`config.mk`:
```
export PLATFORM = ihp-sg13g2
export DESIGN_NAME = seg7_reader
export DESIGN_NICKNAME = d
export VERILOG_FILES = /design/src/rtl/seg7_pkg.sv /design/src/rtl/seg7_to_bcd.sv /design/src/rtl/seg7_reader.sv
export SDC_FILE = /design/constraint.sdc
export NUM_CORES = 1
export LEC_CHECK = 0
export BUFFER_PORTS_ARGS = -buffer_cell sg13g2_buf_2
export CORE_ASPECT_RATIO = 0.6
export CORE_UTILIZATION = 40
export DETAILED_ROUTE_END_ITERATION = 6
export PLACE_DENSITY = 0.6
export RECOVER_POWER = 50
export SLEW_MARGIN = 10
export SYNTH_ARGS = -nofsm -noshare
export SYNTH_HDL_FRONTEND = slang
export SYNTH_SLANG_ARGS = --single-unit
```
`constraint.sdc`:
```
create_clock -name clk -period 1.6 [get_ports clk]
set_input_delay 0.48 -clock clk [delete_from_list [all_inputs] [get_ports clk]]
set_output_delay 0.48 -clock clk [all_outputs]
set_load 0.03 [all_outputs]
```
`src/rtl/seg7_pkg.sv`:
```
// Shared seven-segment constants and reader FSM state type.
// Segment bit order is {a,b,c,d,e,f,g}, i.e. bit6=a ... bit0=g.
package seg7_pkg;

  localparam logic [6:0] SEG_0     = 7'h7E;
  localparam logic [6:0] SEG_1     = 7'h30;
  localparam logic [6:0] SEG_2     = 7'h6D;
  localparam logic [6:0] SEG_3     = 7'h79;
  localparam logic [6:0] SEG_4     = 7'h33;
  localparam logic [6:0] SEG_5     = 7'h5B;
  localparam logic [6:0] SEG_6     = 7'h5F;
  localparam logic [6:0] SEG_7     = 7'h70;
  localparam logic [6:0] SEG_8     = 7'h7F;
  localparam logic [6:0] SEG_9     = 7'h7B;
  localparam logic [6:0] SEG_BLANK = 7'h00;

  localparam logic [3:0] BCD_BLANK = 4'hF;
  localparam logic [3:0] BCD_BAD   = 4'hE;

  typedef enum logic [1:0] {
    StSync    = 2'd0,
    StCollect = 2'd1,
    StHold    = 2'd2
  } rd_state_e;

endpackage

```
`src/rtl/seg7_to_bcd.sv`:
```
// Combinational seven-segment pattern to BCD decoder; inverse of the BCD-to-7-segment
// encoder. Blank decodes to BCD_BLANK, anything unrecognised to BCD_BAD with illegal_o set.
module seg7_to_bcd
  import seg7_pkg::*;
(
  input  logic [6:0] seg_i,
  output logic [3:0] bcd_o,
  output logic       illegal_o
);

  always_comb begin
    bcd_o     = BCD_BAD;
    illegal_o = 1'b0;
    case (seg_i)
      SEG_0:     bcd_o = 4'd0;
      SEG_1:     bcd_o = 4'd1;
      SEG_2:     bcd_o = 4'd2;
      SEG_3:     bcd_o = 4'd3;
      SEG_4:     bcd_o = 4'd4;
      SEG_5:     bcd_o = 4'd5;
      SEG_6:     bcd_o = 4'd6;
      SEG_7:     bcd_o = 4'd7;
      SEG_8:     bcd_o = 4'd8;
      SEG_9:     bcd_o = 4'd9;
      SEG_BLANK: bcd_o = BCD_BLANK;
      default: begin
        bcd_o     = BCD_BAD;
        illegal_o = 1'b1;
      end
    endcase
  end

endmodule

```
`src/rtl/seg7_reader.sv`:
```
// Reads a multiplexed seven-segment display: synchronizes and debounces the strobes,
// assembles one digit per stable dwell into a frame, and hands frames out valid/ready.
module seg7_reader
  import seg7_pkg::*;
#(
  parameter int unsigned NUM_DIGITS    = 4,
  parameter int unsigned STABLE_CYCLES = 4
) (
  input  logic                    clk,
  input  logic                    reset,
  input  logic [6:0]              seg,
  input  logic [NUM_DIGITS-1:0]   dig_en,
  input  logic                    out_ready,
  input  logic                    ovr_clr,
  output logic [4*NUM_DIGITS-1:0] bcd,
  output logic                    out_valid,
  output logic                    frame_err,
  output logic                    overrun
);

  localparam int unsigned PW          = 7 + NUM_DIGITS;
  localparam int unsigned IW          = (NUM_DIGITS > 1) ? $clog2(NUM_DIGITS) : 1;
  localparam logic [7:0]  STABLE_LAST = 8'(STABLE_CYCLES - 1);
  localparam logic [7:0]  STABLE_MAX  = 8'(STABLE_CYCLES);

  logic [PW-1:0]           meta_q, meta_d, sync_q, sync_d, last_q, last_d;
  logic [7:0]              cnt_q, cnt_d;
  rd_state_e               state_q, state_d;
  logic [NUM_DIGITS-1:0]   mask_q, mask_d, err_q, err_d;
  logic [4*NUM_DIGITS-1:0] work_q, work_d, bcd_q, bcd_d;
  logic                    valid_q, valid_d, frame_err_q, frame_err_d, ovr_q, ovr_d;

  logic [NUM_DIGITS-1:0] sync_dig;
  logic [IW-1:0]         cap_idx;
  logic                  same, onehot, capture, cap0, hs, store, ovr_set;
  logic [3:0]            dec_bcd;
  logic                  dec_illegal;

  assign sync_dig = sync_q[NUM_DIGITS-1:0];
  assign same     = (sync_q == last_q);
  assign onehot   = (sync_dig != '0) && ((sync_dig & (sync_dig - 1'b1)) == '0);
  // Run length of the current synced pair is cnt_q+1; fire exactly when it reaches the target.
  assign capture  = same && (cnt_q == STABLE_LAST) && onehot;
  assign cap0     = capture && (cap_idx == '0);
  assign hs       = valid_q && out_ready;

  seg7_to_bcd u_dec (
    .seg_i     (sync_q[PW-1:NUM_DIGITS]),
    .bcd_o     (dec_bcd),
    .illegal_o (dec_illegal)
  );

  always_comb begin
    cap_idx = '0;
    for (int unsigned i = 0; i < NUM_DIGITS; i++) begin
      if (sync_dig[i]) cap_idx = IW'(i);
    end
  end

  always_comb begin
    meta_d = {seg, dig_en};
    sync_d = meta_q;
    last_d = sync_q;
    if (!same)                   cnt_d = 8'd1;
    else if (cnt_q < STABLE_MAX) cnt_d = cnt_q + 8'd1;
    else                         cnt_d = cnt_q;
  end

  always_comb begin
    state_d     = state_q;
    mask_d      = mask_q;
    err_d       = err_q;
    work_d      = work_q;
    bcd_d       = bcd_q;
    frame_err_d = frame_err_q;
    valid_d     = valid_q;
    ovr_d       = ovr_q;
    store       = 1'b0;
    ovr_set     = 1'b0;
    unique case (state_q)
      StSync: begin
        if (cap0) begin
          mask_d  = '0;
          err_d   = '0;
          store   = 1'b1;
          state_d = StCollect;
        end
      end
      StCollect: begin
        if (capture) begin
          if (!mask_q[cap_idx]) begin
            store = 1'b1;
          end else if (cap0) begin
            mask_d = '0;
            err_d  = '0;
            store  = 1'b1;
          end else begin
            mask_d  = '0;
            state_d = StSync;
          end
        end
      end
      StHold: begin
        if (hs) begin
          valid_d = 1'b0;
          mask_d  = '0;
          state_d = StSync;
        end else if (cap0) begin
          ovr_set = 1'b1;
        end
      end
      default: state_d = StSync;
    endcase

    if (store) begin
      mask_d[cap_idx]                 = 1'b1;
      err_d[cap_idx]                  = dec_illegal;
      work_d[4*int'(cap_idx) +: 4]    = dec_bcd;
    end
    // Also covers the single-digit case, where the digit-0 capture in StSync completes the frame.
    if (store && (&mask_d)) begin
      bcd_d       = work_d;
      frame_err_d = |err_d;
      valid_d     = 1'b1;
      state_d     = StHold;
    end

    if (ovr_set)      ovr_d = 1'b1;
    else if (ovr_clr) ovr_d = 1'b0;
  end

  always_ff @(posedge clk) begin
    if (reset) begin
      meta_q      <= '0;
      sync_q      <= '0;
      last_q      <= '0;
      cnt_q       <= '0;
      state_q     <= StSync;
      mask_q      <= '0;
      err_q       <= '0;
      work_q      <= '0;
      bcd_q       <= '0;
      frame_err_q <= 1'b0;
      valid_q     <= 1'b0;
      ovr_q       <= 1'b0;
    end else begin
      meta_q      <= meta_d;
      sync_q      <= sync_d;
      last_q      <= last_d;
      cnt_q       <= cnt_d;
      state_q     <= state_d;
      mask_q      <= mask_d;
      err_q       <= err_d;
      work_q      <= work_d;
      bcd_q       <= bcd_d;
      frame_err_q <= frame_err_d;
      valid_q     <= valid_d;
      ovr_q       <= ovr_d;
    end
  end

  assign bcd       = bcd_q;
  assign out_valid = valid_q;
  assign frame_err = frame_err_q;
  assign overrun   = ovr_q;

endmodule

```
`ihp-sg13g2_excerpts/config.mk`:
```
# Some lines of ihp-sg13g2/config.mk
# A value set with ?= is a default, which the design's own settings replace.
export DONT_USE_CELLS += \
sg13g2_lgcp_1 \
sg13g2_sighold \
sg13g2_slgcp_1 \
sg13g2_dfrbp_2
export MIN_ROUTING_LAYER    ?= Metal2
export MAX_ROUTING_LAYER    ?= Metal5
```
`ihp-sg13g2_excerpts/tech.lef`:
```
# Some lines of ihp-sg13g2/lef/sg13g2_tech.lef
LAYER Metal1
  TYPE ROUTING ;
  DIRECTION HORIZONTAL ;
  PITCH 0.42 ;
  WIDTH 0.16 ;
END Metal1
LAYER Metal2
  TYPE ROUTING ;
  DIRECTION VERTICAL ;
  PITCH 0.48 ;
  WIDTH 0.20 ;
END Metal2
LAYER Metal3
  TYPE ROUTING ;
  DIRECTION HORIZONTAL ;
  PITCH 0.42 ;
  WIDTH 0.20 ;
END Metal3
LAYER Metal4
  TYPE ROUTING ;
  DIRECTION VERTICAL ;
  PITCH 0.48 ;
  WIDTH 0.20 ;
END Metal4
LAYER Metal5
  TYPE ROUTING ;
  DIRECTION HORIZONTAL ;
  PITCH 0.42 ;
  WIDTH 0.20 ;
END Metal5
# Some lines of ihp-sg13g2/lef/sg13g2_stdcell.lef
SITE CoreSite
  CLASS CORE ;
  SIZE 0.48 BY 3.78 ;
END CoreSite
```
`ihp-sg13g2_excerpts/setRC.tcl`:
```
# Some lines of ihp-sg13g2/setRC.tcl
# kohm/um and pF/um, for estimates until the routed wires are extracted.
set_layer_rc -layer Metal2 -resistance 2.53519E-03 -capacitance 1.69121E-04
set_layer_rc -layer Metal3 -resistance 1.54329E-03 -capacitance 1.82832E-04
set_layer_rc -layer Metal4 -resistance 6.31424E-04 -capacitance 1.66454E-04
set_layer_rc -layer Metal5 -resistance 6.84051E-04 -capacitance 8.57431E-05
set_wire_rc -signal -resistance 2.07259E-03 -capacitance 1.73072E-04
set_wire_rc -clock -resistance 2.48603E-03 -capacitance 1.44812E-04
```
`ihp-sg13g2_excerpts/cells.lib`:
```
/* An excerpt, not the whole library; the values are those that the flow read. Cells: for some kinds
   of gate, the type with the most total area after synthesis of run 1. It also covers part of the
   worst setup path after synthesis of run 1. Some of that path's arcs have their delay table, in
   full. Everything else is left out. */
/* ihp-sg13g2/lib/sg13g2_stdcell_typ_1p20V_25C.lib */
library (sg13g2_stdcell_typ_1p20V_25C) {
  delay_model : table_lookup;
  capacitive_load_unit (1,pf);
  leakage_power_unit : "1pW";
  time_unit : "1ns";
  voltage_unit : "1V";
  nom_temperature : 25;
  nom_voltage : 1.2;
  operating_conditions (sg13g2_stdcell_typ_1p20V_25C) {
    process : 1;
    temperature : 25;
    voltage : 1.2;
  }
  lu_table_template (TIMING_DELAY_7x7ds1) {
    variable_1 : input_net_transition;
    variable_2 : total_output_net_capacitance;
  }
  cell (sg13g2_buf_8) {
    area : 23.5872;
    pin (X) {
      direction : "output";
      function : "A";
      timing () {
        related_pin : "A";
        timing_sense : positive_unate;
        timing_type : combinational;
        cell_rise (TIMING_DELAY_7x7ds1) {
          index_1 ("0.0186, 0.0966, 0.174, 0.3294, 0.6408, 1.263, 2.5074");
          index_2 ("0.001, 0.1872, 0.312, 0.5184, 0.864, 1.44, 2.4");
          values ( \
            "0.0558704, 0.128711, 0.172578, 0.244419, 0.365035, 0.565099, 0.898737", \
            "0.0936785, 0.167695, 0.211413, 0.283443, 0.403843, 0.604508, 0.938082", \
            "0.118276, 0.194256, 0.23788, 0.309986, 0.430223, 0.630608, 0.964049", \
            "0.153844, 0.234287, 0.277558, 0.348997, 0.468887, 0.668695, 1.00243", \
            "0.202884, 0.292883, 0.335451, 0.406911, 0.526009, 0.725633, 1.05896", \
            "0.269509, 0.377137, 0.419155, 0.489546, 0.608051, 0.806617, 1.13888", \
            "0.359444, 0.487487, 0.536873, 0.606497, 0.725066, 0.923544, 1.25452" \
          );
        }
      }
    }
    pin (A) {
      direction : "input";
      capacitance : 0.00856578;
      rise_capacitance : 0.00870885;
      fall_capacitance : 0.00842272;
    }
  }
  cell (sg13g2_dfrbpq_1) {
    area : 48.9888;
    cell_leakage_power : 510.516;
    pin (Q) {
      direction : "output";
      function : "IQ";
      timing () {
        related_pin : "CLK";
        timing_sense : non_unate;
        timing_type : rising_edge;
        cell_fall (TIMING_DELAY_7x7ds1) {
          index_1 ("0.0186, 0.0966, 0.174, 0.3294, 0.6408, 1.263, 2.5074");
          index_2 ("0.001, 0.0234, 0.039, 0.0648, 0.108, 0.18, 0.3");
          values ( \
            "0.154285, 0.209118, 0.243731, 0.300859, 0.396453, 0.555453, 0.820278", \
            "0.191894, 0.246853, 0.281603, 0.338701, 0.434144, 0.593605, 0.857955", \
            "0.217177, 0.272107, 0.306819, 0.363899, 0.459339, 0.618299, 0.883161", \
            "0.253708, 0.308658, 0.343414, 0.400468, 0.495945, 0.654813, 0.919667", \
            "0.304544, 0.359502, 0.394272, 0.451322, 0.546755, 0.705678, 0.97054", \
            "0.373717, 0.428682, 0.463415, 0.520528, 0.615938, 0.774976, 1.03977", \
            "0.460282, 0.51517, 0.549932, 0.607023, 0.702482, 0.861511, 1.12629" \
          );
        }
      }
    }
    pin (CLK) {
      direction : "input";
      capacitance : 0.00276968;
      rise_capacitance : 0.00296935;
      fall_capacitance : 0.00253673;
    }
    pin (D) {
      direction : "input";
      capacitance : 0.00141962;
      rise_capacitance : 0.00140953;
      fall_capacitance : 0.00142972;
    }
    pin (RESET_B) {
      direction : "input";
      capacitance : 0.00508666;
      rise_capacitance : 0.00509659;
      fall_capacitance : 0.00507838;
    }
    ff (IQ,IQN) {
      clear : "RESET_B'";
      clocked_on : "CLK";
      next_state : "D";
    }
  }
  cell (sg13g2_mux2_1) {
    area : 18.144;
    cell_leakage_power : 246.339;
    pin (X) {
      direction : "output";
      function : "(!S*A0)+(S*A1)";
    }
    pin (A0) {
      direction : "input";
      capacitance : 0.00278055;
      rise_capacitance : 0.00282301;
      fall_capacitance : 0.00273808;
    }
    pin (A1) {
      direction : "input";
      capacitance : 0.00288461;
      rise_capacitance : 0.0029269;
      fall_capacitance : 0.00284232;
    }
    pin (S) {
      direction : "input";
      capacitance : 0.00505031;
      rise_capacitance : 0.00509659;
      fall_capacitance : 0.00500403;
    }
  }
  cell (sg13g2_nor2b_1) {
    area : 9.072;
    cell_leakage_power : 130.258;
    pin (Y) {
      direction : "output";
      function : "!(A+!B_N)";
    }
    pin (A) {
      direction : "input";
      capacitance : 0.00292348;
      rise_capacitance : 0.00299738;
      fall_capacitance : 0.00284958;
    }
    pin (B_N) {
      direction : "input";
      capacitance : 0.00226593;
      rise_capacitance : 0.00229613;
      fall_capacitance : 0.00223574;
    }
  }
  cell (sg13g2_nor3_2) {
    area : 16.3296;
    pin (Y) {
      direction : "output";
      function : "!(A+B+C)";
      timing () {
        related_pin : "B";
        timing_sense : negative_unate;
        timing_type : combinational;
        cell_rise (TIMING_DELAY_7x7ds1) {
          index_1 ("0.0186, 0.0966, 0.174, 0.3294, 0.6408, 1.263, 2.5074");
          index_2 ("0.001, 0.0468, 0.078, 0.1296, 0.216, 0.36, 0.6");
          values ( \
            "0.0646975, 0.269395, 0.406645, 0.633352, 1.01275, 1.64505, 2.69874", \
            "0.0892436, 0.298488, 0.43628, 0.663492, 1.04352, 1.67575, 2.72967", \
            "0.103805, 0.324675, 0.46273, 0.689967, 1.07028, 1.70316, 2.75697", \
            "0.121817, 0.374676, 0.516109, 0.744561, 1.12484, 1.75806, 2.81241", \
            "0.144463, 0.459076, 0.61494, 0.853322, 1.23753, 1.87139, 2.92623", \
            "0.178861, 0.584793, 0.771326, 1.04058, 1.44919, 2.09473, 3.1501", \
            "0.233236, 0.762208, 1.00207, 1.33103, 1.8054, 2.50736, 3.5984" \
          );
        }
      }
    }
    pin (A) {
      direction : "input";
      capacitance : 0.00575969;
      rise_capacitance : 0.00569391;
      fall_capacitance : 0.00582547;
    }
    pin (B) {
      direction : "input";
      capacitance : 0.0057518;
      rise_capacitance : 0.00575015;
      fall_capacitance : 0.00575344;
    }
    pin (C) {
      direction : "input";
      capacitance : 0.00557185;
      rise_capacitance : 0.00574315;
      fall_capacitance : 0.00540054;
    }
  }
}
```
# [Cells and area after synthesis of run 1, for the excerpt's cell types]
[synth_cell_usage] cell_type="dfrbpq_1" n=86 area_um2=4213.0
[synth_cell_usage] cell_type="nor2b_1" n=37 area_um2=335.7
[synth_cell_usage] cell_type="mux2_1" n=18 area_um2=326.6
[synth_cell_usage] cell_type="buf_8" n=5 area_um2=117.9
[synth_cell_usage] cell_type="nor3_2" n=3 area_um2=49.0
[synth_cell_usage] cell_type="types not in the excerpt (31)" n=253 area_um2=2478.3
[synth_cell_usage] cell_type="all cells" n=402 area_um2=7520.5

# [Worst setup path after synthesis of run 1, arc by arc]
# Ideal clock, no wire load.
[synth_launch] kind="reg2reg" launch_clk_at_ns=0.0000
[synth_arcs] cell_type="dfrbpq_1" pins="CLK -> Q" edges="rise -> fall" input_slew_ns=0.0000 fanout=1 load_pF=0.0084 arc_delay_ns=0.1635
[synth_arcs] cell_type="buf_8" pins="A -> X" edges="fall -> fall" input_slew_ns=0.0358 fanout=9 load_pF=0.0265 arc_delay_ns=0.0802
[synth_arcs] cell_type="xor2_1" pins="A -> X" edges="fall -> fall" input_slew_ns=0.0260 fanout=1 load_pF=0.0058 arc_delay_ns=0.1037
[synth_arcs] cell_type="nor4_2" pins="A -> Y" edges="fall -> rise" input_slew_ns=0.0566 fanout=2 load_pF=0.0057 arc_delay_ns=0.1517
[synth_arcs] cell_type="and4_1" pins="C -> X" edges="rise -> rise" input_slew_ns=0.1127 fanout=1 load_pF=0.0087 arc_delay_ns=0.1973
[synth_arcs] cell_type="buf_8" pins="A -> X" edges="rise -> rise" input_slew_ns=0.0611 fanout=8 load_pF=0.0267 arc_delay_ns=0.0866
[synth_arcs] cell_type="nand2_2" pins="A -> Y" edges="rise -> fall" input_slew_ns=0.0287 fanout=3 load_pF=0.0115 arc_delay_ns=0.0541
[synth_arcs] cell_type="nor4_2" pins="B -> Y" edges="fall -> rise" input_slew_ns=0.0577 fanout=8 load_pF=0.0308 arc_delay_ns=0.2983
[synth_arcs] cell_type="buf_8" pins="A -> X" edges="rise -> rise" input_slew_ns=0.3155 fanout=10 load_pF=0.0570 arc_delay_ns=0.1747
[synth_arcs] cell_type="nor2_2" pins="B -> Y" edges="rise -> fall" input_slew_ns=0.0531 fanout=1 load_pF=0.0058 arc_delay_ns=0.0360
[synth_arcs] cell_type="nor3_2" pins="B -> Y" edges="fall -> rise" input_slew_ns=0.0446 fanout=1 load_pF=0.0014 arc_delay_ns=0.0747
[synth_path_end] t_arrival_ns=1.4208 required_time_ns=1.4749 setup_slack_ns=0.0541

==> flow_results.org, run 1 <==
** Place
- The number of placed instances, taps included, is 554.
- After detailed placement, the total cell area comes to 0.00868 mm^2.
- Routability-driven placement congestion ratio :: 0.468
- In this run the tool buffered the top-level ports with 33 buffer cells.
- Post-detail-place hpwl :: 9.65 mm

** Die
- Die boundary width :: 212 um
- Die Y :: 141 um
- Core ar. :: about 0.018 mm^2
- For this configuration, the core starts out at a cell density of 41.7%.
- The die covers ~0.03 mm^2.
- Cell Rows :: 27
- During tapcell insertion the tool placed 0 well taps.
- 34 I/O pins were placed.

** GRT
- Vias in the first global route :: 3,364
- The first global-routing pass estimated 20.6 mm of wire.
- Final global-route overflow total :: 0
- Pin count of the biggest net entering global routing :: 17
- Global-route usage over all layers :: 5.99%
- Initial antenna violation count :: 0

** Worst setup path
- End point of the critical path :: frame_err
- Critical Path Stages :: 10
- For the worst setup path, the data arrival time is about 1.7 ns.
- On the critical path the largest part of the delay comes from simple AND/OR/NAND/NOR gates.
- The critical path contains buffers and inverters numbering 3 combined.
- The worst register-to-register path begins at last_d[9].
- For the worst flop-to-flop path, the logic depth is 10.
- For this run, the slowest stage of the critical path takes 0.28 ns.
- Top fanout value on the critical path :: 4
- Required @ worst endpoint :: 1.77 ns
- Path type of the worst setup path :: register to register
- Cells traversed along the worst timing path :: xor2_1 -> nor4_2 -> and4_2 -> nand2_2 -> nor4_2 -> buf_2 -> buf_8 -> buf_2 -> o21ai_1 -> a21oi_1
- Across all register-to-register paths, the minimum setup slack is 0.04 ns.
- The critical path starts at last_d[9].
- Slowest cell on the critical path :: and4_2
- STA classifies the critical path startpoint as a register.
- Capture instance of the worst register-to-register path :: frame_err
- Critical Path Sink Type :: register

** CTS
- The tree is rooted in a buf_8.
- TritonCTS clock tree :: done
- Clock transition at the registers of the reported paths :: 0.03 ns
- Buffers inserted during clock tree synthesis total 17.
- Level count of the clock H-tree :: 4
- Maximum buffer depth of the clock tree :: 2
- The clock reaches the later pin of the worst-skew pair after 0.30 ns.
- Clk sink count :: 86
- The number of hold buffers added after CTS was 0.

** Timing
- The number of max-fanout violations in the final report came to 1.
- Hold Worst Slack :: 0.256 ns
- Setup repair after global routing could not meet its margin everywhere.
- Post-route minimum period :: 1.56 ns
- The clock arrives with 0.00549 ns of skew.
- Tcrit/Tclk final :: 97.8%
- Final-report hold violation count :: 0
- Total of endpoints with negative setup slack in the final report :: 0
- Slew at the pin with the worst max-slew slack :: 0.261 ns
- Relative slew margins :: 89.6%
- Summed negative setup slack over all endpoints :: 0 ns
- The number of pins exceeding their max-slew limit in the final report was 0.
- Highest attainable clock frequency :: 639 MHz

** Final layout
- Ant diodes :: 0
- Leading cell type in the layout, fill and taps excluded :: tiehi
- Post-route standard cell area excluding fillers :: a little under 0.01 mm^2
- From synthesis to final layout, the design area changed by 31.0%.
- The top cell types in the final layout, fill and taps aside, are 86 x tiehi, 84 x dfrbpq_1, 56 x buf_1, 40 x buf_2, 37 x nor2b_1.
- At the end of the flow, the number of nets in the layout was between 600 and 700.
- For this run, the share of the core covered by cells in the final layout is roughly 55%.
- The finished layout holds 601 standard cells, fillers aside.
- Layout cell share with drive strength beyond 1 :: 19.6%

** Power and ir drop
- Cell Int Power :: roughly 4500 uW
- Share of power burned in registers :: around 55%
- The worst-case IR drop observed on VDD is 0.00888 V.
- For this design the static power due to leakage is 0.572 uW.
- Ratio of total power to cell area :: roughly 540 mW/mm^2
- For this design the total switching power over the nets is 810 uW.
- Relative contribution of the clock network to total power :: 40.9%
- Fraction of power consumed by combinational cells :: 3.8%
- In this run switching power makes up 15.1% of total power.

** Drt
- Before antenna repair, the detailed router went through 4 iterations.
- The final route contains 3,175 vias.
- Number of nets with antenna violations after routing :: 0
- In this run, the number of DRC markers left after iteration 0 of detailed routing was 159.
- Post-detailed-route wirelength per cell :: 21.4 um
- Using the TritonRoute via totals, the vias-per-cell ratio works out to 5.28.
- Sum of Metal4 wire segment lengths after detailed routing :: 270 um
- Final WL :: 12.9 mm
- After detailed routing, the wire length on Metal2 is 6.47 mm.
- Total length of routed Metal3 wires :: 6.13 mm
- DR DRC count :: 0

** Min path
- Min-Delay Path Class :: register to register

** Yosys
- Counting distinct cell types in the post-synthesis netlist gives 36.
- Number of instances in the synthesized netlist :: 402
- After Yosys synthesis, XOR and XNOR cells account for roughly 2.7% of the synthesized area.
- The synthesized netlist devotes 25.0% of its cell area to simple gates.
- Multiplexer cells account for 4.34% of the synthesized area.
- Total standard cell area after synthesis :: approximately 0.0075 mm^2
- By area, the combinational part of the netlist is dominated by simple AND/OR/NAND/NOR gates.
- Compound-gate portion of the synthesized area :: 7.09%
- For this run, the leading register cell type out of synthesis is dfrbpq_1.
- #FFs+latches synth :: 86
- Sequential element share of the synthesized area :: 56.0%
- For this run, the number of Yosys warnings is 1.
- Mean area per synthesized cell :: 18.7 um^2

** Run
- Count of maximum capacitance violations :: 0

** Run status
- Outcome :: finished with violations
- Violated checks :: max-fanout violations
[area by class of cell]
type	count	area, um^2
clock buffers	17	749
clock inverters	10	54.4
fillers	994	8180
inverters	12	65.3
multi-input cells	278	3010
flip-flops and latches	86	4220
tie cells	86	624
repair buffers	112	1130
[worst reg2reg max path, stage delays in order, from the launching register on]
cell      delay (ns)
dfrbpq_2        0.18
xor2_1          0.11
nor4_2          0.21
and4_2          0.28
nand2_2         0.10
nor4_2          0.15
buf_2           0.13
buf_8           0.08
buf_2           0.08
o21ai_1         0.06
a21oi_1         0.07
[cells by family after synthesis]
group,after synthesis
simple gates,197
flops,86
compound gates,49
buf+inv,37
mux,18
xor+xnor,14
other cells,1
[what timing repair did]
action	CTS	global route
gates resized for setup	3	27
setup buffers	5	17
pin swaps	4	32
endpoints found under the setup margin	16	32
[state kept, by name (all words and copies together) (netlist names)]
| name | cells |
|---|---|
| mask_q | 4 |
| last_d | 11 |
| frame_err | 1 |
| overrun | 1 |
| bcd | 16 |
| err_q | 4 |
| last_q | 11 |
| out_valid | 1 |
| cnt_q | 8 |
| work_q | 16 |
| state_q | 2 |
| meta_q | 11 |
[cells in the mapped netlist (all sizes together), types with 3 or more instances]
cell	n	area (um^2)
or3	3	38.1
a22oi	4	43.4
a21oi	28	303
mux2	18	327
xor2	12	174
and3	3	38.1
nor4	7	131
nor2b	37	336
nand2b	14	132
nand3	9	81.6
or4	3	43.5
nand2	34	279
nor2	31	232
nand3b	4	50.8
nand4	8	87.1
dfrbpq	86	4210
o21ai	10	90.7
and2	28	254
buf	25	290
nor3	8	94.3
inv	12	65.3
a221oi	4	58.1
or2	6	54.4
a21o	3	38.1
[layer usage]
layer	GRT usage (%)	vias to the layer above	share of wire [%]
Metal1	-	1719	-
Metal2	13.6	1405	50
Metal3	10.6	51	48
Metal4	0.0151	0	2.1
Metal5	0	-	0
[metrics by stage]
| stage | setup slack [ns] | power (uW) |
|---|---|---|
| 2_1_floorplan | 0.0541 | 3120 |
| 5_1_grt | -0.0728 | 5510 |
| 3_5_place_dp | -0.0751 | 3170 |
| 3_3_place_gp | -0.0462 | 3170 |
| 6_report | 0.0351 | 5360 |
| 4_1_cts | 0.00117 | 5390 |
[power groups by stage]
| stage | Combinational [uW] | Sequential [uW] | Clock (uW) |
|---|---|---|---|
| global route | 233 | 2960 | 2320 |
| detailed placement | 191 | 2980 | 0 |
| finish | 206 | 2960 | 2190 |
| floorplan | 145 | 2980 | 0 |
| CTS | 197 | 2960 | 2240 |
| global placement | 187 | 2980 | 0 |
[worst min-delay path by stage]
stage | start | endpoint | slack [ns] | cells after the start
final | meta_q[0] | last_d[0] | 0.26 | 1
after global placement | meta_q[0] | last_d[0] | 0.25 | 1
after CTS | meta_q[5] | last_d[5] | 0.25 | 1
after floorplan | meta_q[0] | last_d[0] | 0.25 | 1
after global routing | meta_q[0] | last_d[0] | 0.26 | 1
after detailed placement | meta_q[5] | last_d[5] | 0.25 | 1
Note: power is estimated with default switching activity, not from simulation.
==> run 2, diff against run 1 <==
--- a/config.mk
+++ b/config.mk
@@ -5,7 +5,8 @@
 export SDC_FILE = /design/constraint.sdc
 export NUM_CORES = 1
 export LEC_CHECK = 0
-export BUFFER_PORTS_ARGS = -buffer_cell sg13g2_buf_2
+export ABC_AREA = 1
+export BUFFER_PORTS_ARGS = -buffer_cell sg13g2_buf_1
 export CORE_ASPECT_RATIO = 0.6
 export CORE_UTILIZATION = 40
 export DETAILED_ROUTE_END_ITERATION = 6
==> run 2 against run 1 <==
  * The run ends with max-fanout violations, negative setup slack unresolved
  * Sequential power barely moved
  * Hold slack barely moved
  * Total power rose by 0.28%
  * Design area rose by 6.0%
  * Clock skew fell by 0.0024 ns
  * Synthesized cell count rose by 8.0%
  * Global-route usage rose by 0.36 points
  * Combinational power rose by 4%
  * Sequential share of layout area fell by 2.3 points
  * Die area fell by 1.8%
  * Critical path depth rose by 8
  * Sequential cell count did not move
==> flow_results.org, run 2 <==
** Die
- Well-Tap Cells :: 0 (unchanged)
- Cell Rows :: 27 (unchanged)
- The die width was 210 um (was 212 um).
- The core box area was 0.0178 mm^2 (was 0.0180 mm^2).
- The full die area was 0.0294 mm^2 (was 0.0299 mm^2).
- The die outline height is 140 um (was 141 um).
- The initial core utilization was 41.2% (was 41.7%).
- The number of primary I/O pins came to 34 (unchanged).

** Worst setup path
- Arrival time of data at the critical path endpoint :: 1.88 ns (was 1.73 ns)
- The type of element launching the critical path was a register (unchanged).
- The required time of the critical path was 1.78 ns (was 1.77 ns).
- Top fanout value on the critical path :: 5 (was 4)
- The type of destination of the critical path was a register (unchanged).
- The critical path class is register to register (unchanged).
- Reg-to-reg setup timing slack :: -0.10 ns (was 0.04 ns)

** Final layout
- Most frequent cells in the layout: 134 x buf_1, 86 x tiehi, 79 x dfrbpq_1, 53 x nor2_1, 37 x nor2b_1 (was 86 x tiehi, 84 x dfrbpq_1, 56 x buf_1, 40 x buf_2, 37 x nor2b_1).
- The final design area excluding fillers came to 0.0104 mm^2 (was 0.00985 mm^2).
- Final #Nets :: 709 (was 608)
- Leading cell type in the layout, fill and taps excluded :: buf_1 (was tiehi)
- Area added between synthesis and finish :: 41.9% (was 31.0%)
- The share of cells above drive strength 1 came to 22.9% (was 19.6%).
- The number of diodes is 0 (unchanged).

** GRT
- Vias in the first global route :: 3,466 (was 3,364)
- Pin count of the biggest net entering global routing :: 17 (unchanged)
- The first-pass GRT wire length came to 21.3 mm (was 20.6 mm).
- Final global-route overflow total :: 0 (unchanged)
- The combined global-route utilization of all metal layers came to 6.35% (was 5.99%).
- The number of antenna violations at the first check in global routing is 0 (unchanged).

** CTS
- The clock sink count was 86 (unchanged).
- TritonCTS clock tree :: done (unchanged)
- Maximum buffer depth of the clock tree :: 2 (unchanged)
- The clock slew at the register clock pins of the worst setup and hold paths came to 0.03 ns (about the same).
- The cts-stage hold buffer count is 0 (unchanged).
- Level count of the clock H-tree :: 4 (unchanged)
- Source-to-sink clock delay at the later pin of the worst-skew pair :: 0.30 ns (about the same)
- Clock tree root buffer cell :: buf_8 (unchanged)
- Number of buffers created by CTS :: 17 (unchanged)

** Yosys
- The synthesized flop and latch total is 86 (unchanged).
- The number of standard cells after synthesis was 434 (was 402).
- Cell types with the largest area share after synthesis :: dfrbpq_1 57%, nor2_1 6.5%, nor2b_1 5.7% (was dfrbpq_1 56%, nor2b_1 4.5%, mux2_1 4.3%)
- Synth Flop Type :: dfrbpq_1 (unchanged)
- The fraction of the yosys area taken by sequential cells came to 57.3% (was 56.0%).
- Biggest area consumer among synthesized cells :: dfrbpq_1 (unchanged)
- Share of the synthesized area in the top cell type :: 57.3% (was 56.0%)
- The number of synthesis warnings is 1 (unchanged).
- The most repeated cell in the gate-level netlist after synthesis was dfrbpq_1 (unchanged).
- Mean area per synthesized cell :: 16.9 um^2 (was 18.7 um^2)
- The post-synthesis instance area was 0.00735 mm^2 (was 0.00752 mm^2).
- The post-synthesis cell type count is 25 (was 36).
- Commonest cells in the netlist: 86 x dfrbpq_1, 66 x nor2_1, 50 x nand2_1 (was 86 x dfrbpq_1, 37 x nor2b_1, 29 x nor2_1).

** Timing
- Total of endpoints with negative setup slack in the final report :: 28 (was 0)
- Slew at the pin with the worst max-slew slack :: 0.229 ns (was 0.261 ns)
- Highest attainable clock frequency :: 587 MHz (was 639 MHz)
- Pins over their fanout limit :: 1 (unchanged)
- RSZ-0062 raised after global routing: true (unchanged).
- Pins over their slew limit :: 0 (unchanged)
- The setup TNS after final layout came to -1.81 ns (was 0 ns).
- The worst relative slew slack was 90.9% (was 89.6%).
- The time the final worst path needs with I/O delays and setup came to 1.70 ns (was 1.56 ns).
- The number of hold violations in the final report was 0 (unchanged).
- The final worst-path cycle share is 106% (was 97.8%).
- The clock skew is 0.00305 ns (was 0.00549 ns).
- The minimum setup slack in the final design came to -0.104 ns (was 0.0351 ns).

** Drt
- Final WL :: 13.8 mm (was 12.9 mm)
- Violation count after the first detailed-route iteration :: 134 (was 159)
- The post-detailed-route DRC marker count came to 0 (unchanged).
- The routed via count divided by cell count is 4.91 (was 5.28).
- Number of detailed-route iterations in the first pass :: 4 (unchanged)
- The detail-routed net length per standard cell is 19.6 um (was 21.4 um).
- Number of nets with antenna violations after routing :: 0 (unchanged)
- The vias after detailed routing came to 3,444 (was 3,175).

** Run status
- Outcome: finished with violations (unchanged).
- Violated checks: max-fanout violations, negative setup slack (was max-fanout violations).

** Place
- Count of input and output buffers :: 33 (unchanged)
- Post-detail-place hpwl :: 9.60 mm (was 9.65 mm)
- Placed Instance Area :: 0.00883 mm^2 (was 0.00868 mm^2)
- The global placer's final weighted congestion came to 0.467 (was 0.468).

** Power and ir drop
- The power per cell area is 515 mW/mm^2 (was 544 mW/mm^2).
- The leakage power of the design came to 0.528 uW (was 0.572 uW).
- Peak supply drop :: 0.00862 V (was 0.00888 V)

** Run
- Count of maximum capacitance violations :: 0 (unchanged)

** Min path
- Min-Delay Path Class :: register to register (unchanged)
[run 2: per-stage QoR]
stage	power, uW	utilization, %	setup slack (ns)	instances	hold WS [ns]
floorplan	3100	-	-0.0603	519	0.246
global placement	3160	49.5	-0.129	641	0.248
detailed placement	3170	49.5	-0.186	641	0.248
CTS	5400	56.2	-0.0691	690	0.254
global route	5530	58.5	-0.257	702	0.259
finish	5370	58.5	-0.104	702	0.256
[run 2: cell type report]
| cell class | count | area (um^2) |
|---|---|---|
| inverter | 29 | 172 |
| timing repair buffer | 171 | 1530 |
| sequential | 86 | 4230 |
| fill | 957 | 7400 |
| clock buffer | 17 | 749 |
| tie | 86 | 624 |
| clock inverter | 10 | 54.4 |
| multi-input combinational | 303 | 3080 |
[run 2: cells by family (layout without fill, tap and decap cells)]
family	count (synthesis)	after routing	share of synthesized area (%)
AND/OR/NAND/NOR	246	246	29.9
flip-flops	86	86	57.3
AO/OA/AOI/OAI	44	44	5.45
buffers and inverters	44	227	4.74
XOR/XNOR	13	13	2.57
other	1	86	0.0987
[run 2: metal layers]
layer,up-vias,GRT usage [%],wire length (um)
Metal1,1904,-,-
Metal2,1458,15.6,7350
Metal3,78,10.4,5920
Metal4,4,0.0618,454
Metal5,-,0,44
[run 2: worst max-delay path: stages (launching register included)]
cell and delay, ns:
dfrbpq_2 0.20, nor2_2 0.11, buf_1 0.09, buf_1 0.06
buf_1 0.06, buf_1 0.06, nor2_1 0.05, nor3_2 0.12
nand2_2 0.08, inv_2 0.06, nand3_1 0.16, nand2_2 0.07
nand2_2 0.07, inv_2 0.04, nand2_2 0.12, buf_2 0.13
nand2_2 0.03, nand2_1 0.04, nor2_1 0.05
[run 2: where the power goes]
part           switching (uW)  internal (uW)
clock                     682           1510
sequential               9.36           2950
combinational             131           83.7
[run 2: repair_timing]
item,CTS,global route
pin swaps,20,38
hold endpoints to repair,0,0
endpoints found under the setup margin,35,40
setup buffers,24,19
resized for setup,49,65
[run 2: final timing paths]
path                  start        end  cells past startpoint
setup / recovery  last_d[2]  frame_err                     18
hold / removal    meta_q[3]  last_d[3]                      1
setup reg to reg  last_d[2]  frame_err                     18
hold reg to reg   meta_q[3]  last_d[3]                      1
==> run 3, diff against run 2 <==
--- a/config.mk
+++ b/config.mk
@@ -8,9 +8,10 @@
 export ABC_AREA = 1
 export BUFFER_PORTS_ARGS = -buffer_cell sg13g2_buf_1
 export CORE_ASPECT_RATIO = 0.6
+export CORE_MARGIN = 25
 export CORE_UTILIZATION = 40
 export DETAILED_ROUTE_END_ITERATION = 6
-export PLACE_DENSITY = 0.6
+export PLACE_DENSITY = 0.58
 export RECOVER_POWER = 50
 export SLEW_MARGIN = 10
 export SYNTH_ARGS = -nofsm -noshare
==> constraint.sdc (replaced) <==
create_clock -name clk -period 2 [get_ports clk]
set_input_delay 0.6 -clock clk [delete_from_list [all_inputs] [get_ports clk]]
set_output_delay 0.6 -clock clk [all_outputs]
set_load 0.03 [all_outputs]
==> run 3 against run 2 <==
  * The run ends with max-fanout violations unresolved
  * Utilization shrank 6.4 points
  * Final cell count is 12% lower
  * Critical path depth fell by 3
  * Clock skew up 0.0015 ns
  * Sequential cell count unchanged
  * Sequential share of layout area increased by 5.0 points
  * Hold slack hardly changed
  * Combinational power fell by 35%
  * Non-clock buffer count is 84 lower
  * Maximum frequency fell by 12%
  * Clock-buffer cell count is the same
==> flow_results.org, run 3 (synthesis results as in run 2) <==
** Run status
- Violated checks: max-fanout violations (was max-fanout violations, negative setup slack).
- Outcome :: finished with violations (unchanged)

** Power and ir drop
- Peak supply drop :: 0.00955 V (was 0.00862 V)
- Leakage Power :: 0.580 uW (was 0.528 uW)
- The power per cell area came to 461 mW/mm^2 (was 515 mW/mm^2).
- The post-layout total power was 4270 uW (was 5370 uW).

** CTS
- Source-to-sink clock delay at the later pin of the worst-skew pair :: 0.30 ns (about the same)
- The clock tree from TritonCTS was done (unchanged).
- The clock sink count was 86 (unchanged).
- Maximum buffer depth of the clock tree :: 2 (unchanged)
- Clock tree root buffer cell :: buf_8 (unchanged)
- The count of H-tree levels built during CTS came to 4 (unchanged).
- Number of buffers created by CTS :: 17 (unchanged)
- The clock slew at the register clock pins of the worst setup and hold paths came to 0.03 ns (about the same).

** Final layout
- The number of nets at the end of the flow came to 625 (was 709).
- The number of diodes is 0 (unchanged).
- Leading cell type in the layout, fill and taps excluded :: tiehi (was buf_1)
- Most frequent cells in the layout :: 86 x tiehi, 83 x dfrbpq_1, 78 x buf_1, 65 x nor2_1, 48 x nand2_1 (was 134 x buf_1, 86 x tiehi, 79 x dfrbpq_1, 53 x nor2_1, 37 x nor2b_1)
- Number of non-filler instances in the completed layout :: 618 (was 702)
- The share of cells above drive strength 1 is 10.7% (was 22.9%).
- The synthesis-to-layout area growth was 26.0% (was 41.9%).

** Worst setup path
- Setup crit start kind :: register (unchanged)
- Reg2Reg Depth :: 15 (was 18)
- Arrival time of data at the critical path endpoint :: 2.10 ns (was 1.88 ns)
- Reg-to-reg setup timing slack :: 0.07 ns (was -0.10 ns)
- The reg-to-reg critical path endpoint was bcd[15] (was frame_err).
- The critical path class is register to register (unchanged).
- Critical Path Sink Type :: register (unchanged)
- The beginning of the worst register-to-register path is last_d[2] (unchanged).
- Top fanout value on the critical path :: 8 (was 5)
- Required @ worst endpoint :: 2.16 ns (was 1.78 ns)

** Drt
- The detail-routed net length per standard cell was 19.9 um (was 19.6 um).
- The total wire length after detailed routing was 12.3 mm (was 13.8 mm).
- Routed vias :: 3,140 (was 3,444)
- Number of nets with antenna violations after routing :: 0 (unchanged)
- DR DRC count :: 0 (unchanged)
- Number of detailed-route iterations in the first pass :: 4 (unchanged)
- Drt via density :: 5.08 (was 4.91)
- Violation count after the first detailed-route iteration :: 149 (was 134)

** GRT
- The first-pass GRT wire length was 20.2 mm (was 21.3 mm).
- The residual overflow from global routing came to 0 (unchanged).
- Pin count of the biggest net entering global routing :: 17 (unchanged)
- The number of antenna violations at the first check in global routing was 0 (unchanged).
- Vias in the first global route :: 3,360 (was 3,466)
- Global-route usage over all layers :: 5.06% (was 6.35%)

** Timing
- Pins over their fanout limit :: 1 (unchanged)
- The hold slack is 0.256 ns (about the same).
- The minimum setup slack in the final design came to 0.0655 ns (was -0.104 ns).
- Final-report hold violation count :: 0 (unchanged)
- Worst clock skew on the final layout :: 0.00451 ns (was 0.00305 ns)
- Relative slew margins :: 88.9% (was 90.9%)
- The number of pins exceeding their max-slew limit in the final report was 0 (unchanged).
- The final worst-path cycle share was 96.7% (was 106%).
- The maximum achievable frequency came to 517 MHz (was 587 MHz).
- Post-route minimum period :: 1.93 ns (was 1.70 ns)
- The count of final setup violators came to 0 (was 28).
- The measured slew at the worst slew-check pin is 0.278 ns (was 0.229 ns).

** Place
- Count of input and output buffers :: 33 (unchanged)
- The placed cell count came to 571 (was 641).
- Routability-driven placement congestion ratio :: 0.474 (was 0.467)
- The detailed-placement wirelength estimate is 9.35 mm (was 9.60 mm).
- Pre-CTS WS :: -0.00458 ns (was -0.186 ns)

** Min path
- The worst hold path class is register to register (unchanged).
- Min-Delay Startpoint :: meta_q[0] (was meta_q[3])
- The worst min-delay path endpoint is last_d[0] (was last_d[3]).
- Hold Path Cell Cnt :: 1 (unchanged)

** Die
- The number of tapcells is 0 (unchanged).
- The die width was 225 um (was 210 um).
- The full die area is 0.0349 mm^2 (was 0.0294 mm^2).
- The core box area came to 0.0178 mm^2 (about the same).
- Die Y :: 155 um (was 140 um)
- The number of primary I/O pins came to 34 (unchanged).
- The initial core utilization was 41.4% (was 41.2%).
- The row count is 27 (unchanged).

** Run
- Count of maximum capacitance violations :: 0 (unchanged)
run 3: cell types whose count changed in the layout (fill, tap and decap cells not counted), sizes merged:
| cell | change |
|---|---|
| buf | -84 |
run 3: layout make-up:
cell class | instances | area [um^2]
fillers | 1019 | 8520
clock inverters | 10 | 54.4
inverters | 29 | 160
clock buffers | 17 | 749
flip-flops and latches | 86 | 4220
tie cells | 86 | 624
repair buffers | 87 | 662
multi-input cells | 303 | 2800
run 3: worst max path at each step:
stage                     startpoint  endpoint  slack, ns
after floorplan            last_d[3]   bcd[10]       0.33
after global placement     last_d[2]   bcd[12]       0.04
after detailed placement   last_d[2]   bcd[15]     -0.005
after CTS                  last_d[2]   bcd[12]       0.02
after global routing       last_d[2]   bcd[15]      -0.09
final                      last_d[2]   bcd[15]       0.07
run 3: metal layers:
| metal | track usage, % | wire [um] | share of wire, % | vias up |
|---|---|---|---|---|
| Metal1 | - | - | - | 1734 |
| Metal3 | 8.84 | 5800 | 47 | 62 |
| Metal5 | 0 | 2 | 0.016 | - |
| Metal2 | 11.7 | 6250 | 51 | 1342 |
| Metal4 | 0 | 258 | 2.1 | 2 |
run 3: metrics by stage:
step / cell area [um^2] / setup TNS, ns / utilization, %
6_report: 9260 / 0 / 52.1
5_1_grt: 9260 / -1.06 / 52.1
4_1_cts: 9090 / 0 / 51.1
3_5_place_dp: 8280 / -0.00515 / 46.6
3_3_place_gp: 8280 / 0 / 46.6
2_1_floorplan: 7970 / 0 / -
run 3: worst max-delay path: stages (launching register included):
cell	delay (ns)
dfrbpq_2	0.21
nor2_2	0.11
nand2_2	0.10
xnor2_1	0.13
nor3_2	0.15
nand3_1	0.14
nand2_1	0.08
nand2_2	0.08
nand2_2	0.10
nand3_1	0.13
nand2_1	0.08
nand2_2	0.07
nor2_2	0.15
buf_2	0.14
nor2_1	0.04
nor3_2	0.09
run 3: what timing repair did:
item,in CTS,in global routing
gates resized for setup,1,11
setup endpoints to repair,7,23
pin swaps,0,6
hold buffers,0,0
setup buffers,0,20
run 3: power by group:
group	switching (uW)	internal, uW	total [uW]
combinational	89.8	50.2	140
sequential	9.82	2360	2370
clock	553	1210	1760
